<file path="src/rtl/box_renderer.sv">
// Pixel compositor: snapshots box state on frame_tick, hit-tests each pixel and emits 2-bit RGB with
// sync/de delayed by 2 clk. Optional hit flash is built when BOX_RENDERER_HIT_FLASH_EN is defined.
module box_renderer #(
    parameter int N            = 4,
    parameter int BOX_W        = 48,
    parameter int BOX_H        = 32,
    parameter int FLASH_FRAMES = 8
) (
    input  logic              clk,
    input  logic              rst_n,
    input  logic              frame_tick,
    input  logic [9:0]        hpos,
    input  logic [9:0]        vpos,
    input  logic              de_in,
    input  logic              hsync_in,
    input  logic              vsync_in,
    input  logic [10*N-1:0]   posx_flat,
    input  logic [9*N-1:0]    posy_flat,
    input  logic [8*N-1:0]    hits_flat,
    input  logic [3*N-1:0]    color_flat,
    output logic [1:0]        r,
    output logic [1:0]        g,
    output logic [1:0]        b,
    output logic              hsync_out,
    output logic              vsync_out,
    output logic              de_out
);

    localparam logic [10:0] BOX_W11 = 11'(BOX_W);
    localparam logic [10:0] BOX_H11 = 11'(BOX_H);

    // Shadow copy of game_core state, frozen for the whole frame
    logic [N-1:0][9:0] posx_q,  posx_d;
    logic [N-1:0][8:0] posy_q,  posy_d;
    logic [N-1:0][2:0] color_q, color_d;
    logic              snap_valid_q, snap_valid_d;

    // Stage 1 and stage 2 pipeline registers
    logic [N-1:0] inside_q, inside_d;
    logic         de1_q, de1_d;
    logic         hs1_q, hs1_d;
    logic         vs1_q, vs1_d;
    logic [5:0]   rgb_q, rgb_d;
    logic         de2_q, de2_d;
    logic         hs2_q, hs2_d;
    logic         vs2_q, vs2_d;

    logic [N-1:0] flashing;

    function automatic logic [5:0] palette(input logic [2:0] idx);
        logic [5:0] c;
        case (idx)
            3'd0:    c = 6'b110000;
            3'd1:    c = 6'b001100;
            3'd2:    c = 6'b000011;
            3'd3:    c = 6'b111100;
            3'd4:    c = 6'b110011;
            3'd5:    c = 6'b001111;
            3'd6:    c = 6'b101010;
            default: c = 6'b011001;
        endcase
        return c;
    endfunction

    // 11-bit compares so X+BOX_W / Y+BOX_H never wrap near the screen edge
    function automatic logic in_box(input logic [9:0] h, input logic [9:0] v,
                                    input logic [9:0] x, input logic [8:0] y);
        logic [10:0] h11, v11, x11, y11;
        h11 = {1'b0, h};
        v11 = {1'b0, v};
        x11 = {1'b0, x};
        y11 = {2'b00, y};
        return (h11 >= x11) && (h11 < x11 + BOX_W11) &&
               (v11 >= y11) && (v11 < y11 + BOX_H11);
    endfunction

    always_comb begin
        posx_d       = posx_q;
        posy_d       = posy_q;
        color_d      = color_q;
        snap_valid_d = snap_valid_q;
        if (frame_tick) begin
            posx_d       = posx_flat;
            posy_d       = posy_flat;
            color_d      = color_flat;
            snap_valid_d = 1'b1;
        end
    end

`ifdef BOX_RENDERER_HIT_FLASH_EN
    logic [N-1:0][7:0] hits_in;
    logic [N-1:0][7:0] prev_hits_q, prev_hits_d;
    logic [N-1:0][3:0] flash_q, flash_d;

    assign hits_in = hits_flat;

    always_comb begin
        prev_hits_d = prev_hits_q;
        flash_d     = flash_q;
        flashing    = '0;
        for (int i = 0; i < N; i++) begin
            flashing[i] = (flash_q[i] != 4'd0);
            if (frame_tick) begin
                // A new hit restarts the count even mid-flash
                if (hits_in[i] != prev_hits_q[i]) begin
                    flash_d[i] = 4'(FLASH_FRAMES);
                end else if (flash_q[i] != 4'd0) begin
                    flash_d[i] = flash_q[i] - 4'd1;
                end
                prev_hits_d[i] = hits_in[i];
            end
        end
    end

    always_ff @(posedge clk or negedge rst_n) begin
        if (!rst_n) begin
            prev_hits_q <= '0;
            flash_q     <= '0;
        end else begin
            prev_hits_q <= prev_hits_d;
            flash_q     <= flash_d;
        end
    end
`else
    logic unused_hits;
    assign unused_hits = ^hits_flat;
    assign flashing    = '0;
`endif

    always_comb begin
        inside_d = '0;
        for (int i = 0; i < N; i++) begin
            inside_d[i] = snap_valid_q && in_box(hpos, vpos, posx_q[i], posy_q[i]);
        end
        de1_d = de_in;
        hs1_d = hsync_in;
        vs1_d = vsync_in;
    end

    // Scan from the top index down so the lowest covering box is the last write
    always_comb begin
        rgb_d = 6'b000000;
        for (int i = N - 1; i >= 0; i--) begin
            if (inside_q[i]) begin
                rgb_d = flashing[i] ? 6'b111111 : palette(color_q[i]);
            end
        end
        if (!de1_q) begin
            rgb_d = 6'b000000;
        end
        de2_d = de1_q;
        hs2_d = hs1_q;
        vs2_d = vs1_q;
    end

    always_ff @(posedge clk or negedge rst_n) begin
        if (!rst_n) begin
            posx_q       <= '0;
            posy_q       <= '0;
            color_q      <= '0;
            snap_valid_q <= 1'b0;
            inside_q     <= '0;
            de1_q        <= 1'b0;
            hs1_q        <= 1'b1;
            vs1_q        <= 1'b1;
            rgb_q        <= 6'b000000;
            de2_q        <= 1'b0;
            hs2_q        <= 1'b1;
            vs2_q        <= 1'b1;
        end else begin
            posx_q       <= posx_d;
            posy_q       <= posy_d;
            color_q      <= color_d;
            snap_valid_q <= snap_valid_d;
            inside_q     <= inside_d;
            de1_q        <= de1_d;
            hs1_q        <= hs1_d;
            vs1_q        <= vs1_d;
            rgb_q        <= rgb_d;
            de2_q        <= de2_d;
            hs2_q        <= hs2_d;
            vs2_q        <= vs2_d;
        end
    end

    assign {r, g, b}  = rgb_q;
    assign hsync_out  = hs2_q;
    assign vsync_out  = vs2_q;
    assign de_out     = de2_q;

endmodule
</file>
<file path="config.mk">
export PLATFORM = ihp-sg13g2
export DESIGN_NAME = box_renderer
export DESIGN_NICKNAME = d
export VERILOG_FILES = /design/src/rtl/box_renderer.sv
export SDC_FILE = /design/constraint.sdc
export NUM_CORES = 1
export LEC_CHECK = 0
export ABC_AREA = 1
export ABC_CLOCK_PERIOD_IN_PS = 1100
export BUFFER_PORTS_ARGS = -buffer_cell sg13g2_buf_2
export CORE_MARGIN = 30
export CORE_UTILIZATION = 32
export CTS_BUF_LIST = sg13g2_buf_8
export CTS_CLUSTER_DIAMETER = 120
export DETAILED_ROUTE_END_ITERATION = 8
export MAX_ROUTING_LAYER = Metal4
export PLACE_DENSITY = 0.58
export SKIP_CTS_REPAIR_TIMING = 1
export SLEW_MARGIN = 20
export SYNTH_ARGS = -nofsm -noshare
export SYNTH_HDL_FRONTEND = slang
export SYNTH_SLANG_ARGS = --single-unit
</file>
<file path="constraint.sdc">
create_clock -name clk -period 1.1 [get_ports clk]
set_input_delay 0.11 -clock clk [delete_from_list [all_inputs] [get_ports clk]]
set_output_delay 0.11 -clock clk [all_outputs]
set_load 0.01 [all_outputs]
</file>
==> parameters.txt <==
Parameter                              Value

Die
  Horizontal extent of the die ... 252 um
  I/O Pins ... 155
  Die footprint ... 63,700 um2
  Floorplan die height ... 252 um
  Starting utilization of the core area ... 0.326
  Total number of placement rows ... 50
  # Taps ... 0
  Placeable core region ... 36,300 um2

Cells and area
  Area taken by flip-flops and latches ... 5160 um2
  Fillers ... 2,386
  Diode insertion count for antenna repair ... 0
  Layout Nets ... 1,257
  Fraction of layout instances using a drive strength above 1 ... 0.228
  Multi-input gate area in the final layout ... 5740 um2
  Layout area overhead ... 20.2%
  Most common library cell in the layout ignoring fill and taps ... sg13g2_nand2_1
  Most frequent cells in the layout ... sg13g2_nand2_1 (201), sg13g2_buf_2 (136), sg13g2_inv_1 (112), sg13g2_o21ai_1 (107), sg13g2_dfrbpq_1 (97)
  Post-layout util ... 0.392
  Count of non-filler cells in the finished layout ... 1,116

Clock network
  Worst skew pair latency ... 240 ps
  TritonCTS clock tree ... done
  CTS H-tree depth ... 4
  Bufs on Longest Clock Path ... 2
  CTS Root Cell ... sg13g2_buf_8
  Sink count of the clock tree ... 105
  Clock buffers created by TritonCTS ... 17
  Clock input transition at the sequential cells of the worst setup and hold paths ... 30 ps

Detailed routing
  Average wire per cell in the routed design ... 24.7 um
  DRT iter0 DRCs ... 238
  Number of iterations in the first detailed-routing pass ... 5
  Mean number of vias per cell ... 5.49
  Number of remaining DRC errors ... 0
  Routed Antenna Nets ... 0
  Total Routed Length ... 27,600 um
  Via count ... 6,132

Global route
  Grt total ovfl ... 0
  Metal3 demand-to-capacity share in global routing ... 0.0935
  Via count of the first global-routing pass ... 6,230
  Number of antenna violations at the first check in global routing ... 0
  Pin count of the biggest net entering global routing ... 17
  Overall global routing resource usage ... 0.0767
  Metal2 global-route usage ... 0.132
  First-pass GRT wire length ... 40,900 um
  Busiest grt layer ... Metal2
  GRT Metal4 Usage ... 0.000401

Timing
  Clock period minus worst slack ... 1120 ps
  Final hold viol count ... 0
  Final setup viols ... 3
  RSZ-0062 raised after global routing ... yes
  Setup clock skew after layout ... 6.01 ps
  Slew margin rel. ... 0.906
  Slew Viols, Final ... 0
  Transition time at the pin with the least slew margin ... 235 ps
  Number of max-fanout violations in the final report ... 1
  Share of the clock period used by the worst path after layout ... 1.02
  Worst Hold Slack ... 33.4 ps
  Upper clock frequency limit ... 889 MHz
  Smallest setup slack after layout ... -24.7 ps

Power and ir drop
  Peak supply drop ... 14.7 mV
  Static Leak ... 1440 nW
  Pwr Density ... 658 nW/um2
  Pwr Total ... 9.37 mW

Synthesis
  Post-synthesis cell type count ... 30
  Avg Inst Size Synth ... 13.4 um2
  Mapped Area ... 11,800 um2
  Post-synthesis sequential area ratio ... 0.435
  Mapped Nets ... 1,029
  Instance count of the mapped netlist ... 883
  Post-synthesis sequential element count ... 105
  Count of synthesis-stage warnings from yosys ... 1

Place
  Number of cells after detailed placement ... 1,086
  Weighted congestion reported at the end of routability-driven placement ... 0.640
  Worst slack at placement ... -51.1 ps
  Final HPWL DP ... 22,700 um
  Count of input and output buffers ... 122

Critical path
  Delay of the slowest cell on the worst path ... 190 ps
  Cell-by-cell listing of the critical path ... inv_2 > nor2_2 > nor2_1 > nor2_2 > nand2_2 > nand2_2 > nand2_1 > nand2_1 > nand2_1 > nand2_2 > nand2_1 > nand2_2 > nand3_1 > nor2b_2
  Maximum fanout along the worst path ... 3
  Critical path launch point type ... register
  Cell family contributing the most delay on the critical path ... simple AND/OR/NAND/NOR gates
  Type of element capturing the critical path ... register
  CP arrival ... 1240 ps
  Classification of the worst setup path ... register to register
  Library cell contributing the largest single delay on the critical path ... sg13g2_dfrbpq_1
  Worst endpoint required time ... 1210 ps
  Buffering stage count on the worst path with inverters included ... 1

Run status
  Run status ... finished with violations
  Violated checks ... fanout limit, setup timing

Job
  Max Cap Viol ... 0

Hold path
  Class of the tightest hold or removal check ... primary input to register
-- tightest hold or removal path: stages --
cell,delay [ps]
sg13g2_buf_2,60
sg13g2_nand2_1,30
sg13g2_o21ai_1,40
-- per-layer routing --
layer,wire (um),up-vias
Metal2,14700,2650
Metal1,-,3405
Metal5,0,-
Metal4,547,0
Metal3,12400,77
-- cell type report --
| class | instances | area share |
|---|---|---|
| Clock buffer | 17 | 0.0282 |
| Clock inverter | 7 | 0.00268 |
| Inverter | 124 | 0.0516 |
| Multi-Input combinational cell | 623 | 0.404 |
| Sequential cell | 105 | 0.362 |
| Timing Repair Buffer | 240 | 0.151 |
-- registers in the layout, summed over array words and instances (netlist names) --
register	cells
posy_q	36
posx_q	40
color_q	12
hs1_q	1
vs1_q	1
inside_q	4
snap_valid_q	1
de1_q	1
de_out	1
hsync_out	1
vsync_out	1
rgb_q	6
-- power by group --
part	internal (mW)	switching, mW
Clock	1.15	0.998
Sequential	5.48	0.157
Combinational	0.692	0.897
-- metrics by stage --
stage / TNS (ps) / cell area [um2]
floorplan: 0 / 11800
global placement: -85.6 / 13600
detailed placement: -153 / 13600
CTS: -78.6 / 14000
global route: -448 / 14200
finish: -73.0 / 14200
-- worst paths after layout --
| path | startpoint | endpoint | slack (ps) | depth (start not counted) |
|---|---|---|---|---|
| max in group asynchronous | rst_n | posx_q[39]$_DFFE_PN0P_ | 580 | 3 |
| worst min register to register | vs1_q$_DFF_PN1_ | vsync_out$_DFF_PN1_ | 190 | 0 |
| worst min-delay path | posy_flat[23] | posy_q[23]$_DFFE_PN0P_ | 30 | 3 |
| worst max register to register | posy_q[21]$_DFFE_PN0P_ | inside_q[2]$_DFF_PN0_ | -20 | 14 |
| worst max-delay path | posy_q[21]$_DFFE_PN0P_ | inside_q[2]$_DFF_PN0_ | -20 | 14 |
| min in group asynchronous | rst_n | posy_q[8]$_DFFE_PN0P_ | 170 | 1 |
-- Yosys cell counts --
cell,n,area share
sg13g2_nor2b_1,5,0.0038
sg13g2_buf_16,1,0.0038
sg13g2_xnor2_1,23,0.028
sg13g2_nand2b_1,7,0.0054
sg13g2_a21o_1,2,0.0021
sg13g2_and2_1,2,0.0015
sg13g2_nor2_1,73,0.045
sg13g2_nor3_1,3,0.0023
sg13g2_xor2_1,7,0.0086
sg13g2_nor3_2,1,0.0014
sg13g2_buf_2,6,0.0046
sg13g2_a22oi_1,47,0.043
sg13g2_a221oi_1,4,0.0049
sg13g2_inv_1,112,0.052
sg13g2_nor4_1,2,0.0018
sg13g2_buf_4,3,0.0037
sg13g2_buf_8,3,0.0060
sg13g2_mux2_1,15,0.023
sg13g2_buf_1,18,0.011
sg13g2_o21ai_1,107,0.082
sg13g2_dfrbpq_1,105,0.43
sg13g2_nand2_1,220,0.13
sg13g2_inv_2,6,0.0037
sg13g2_a21oi_1,45,0.034
sg13g2_nand2_2,16,0.015
sg13g2_nor2b_2,2,0.0021
sg13g2_nor2_2,13,0.012
sg13g2_nand3_1,24,0.018
sg13g2_a21oi_2,5,0.0061
sg13g2_inv_4,6,0.0055
-- cells by family (layout without fill, tap and decap cells) --
logic type | after synthesis | count (layout) | share of synthesized area
and+or+nand+nor | 368 | 368 | 0.243
DFF | 105 | 105 | 0.435
AOI/OAI and AO/OA | 210 | 210 | 0.173
muxes | 15 | 15 | 0.0230
xor gates and xnor gates | 30 | 30 | 0.0368
buffers and inverters | 155 | 388 | 0.0898
Note: power is estimated with default switching activity, not from simulation.
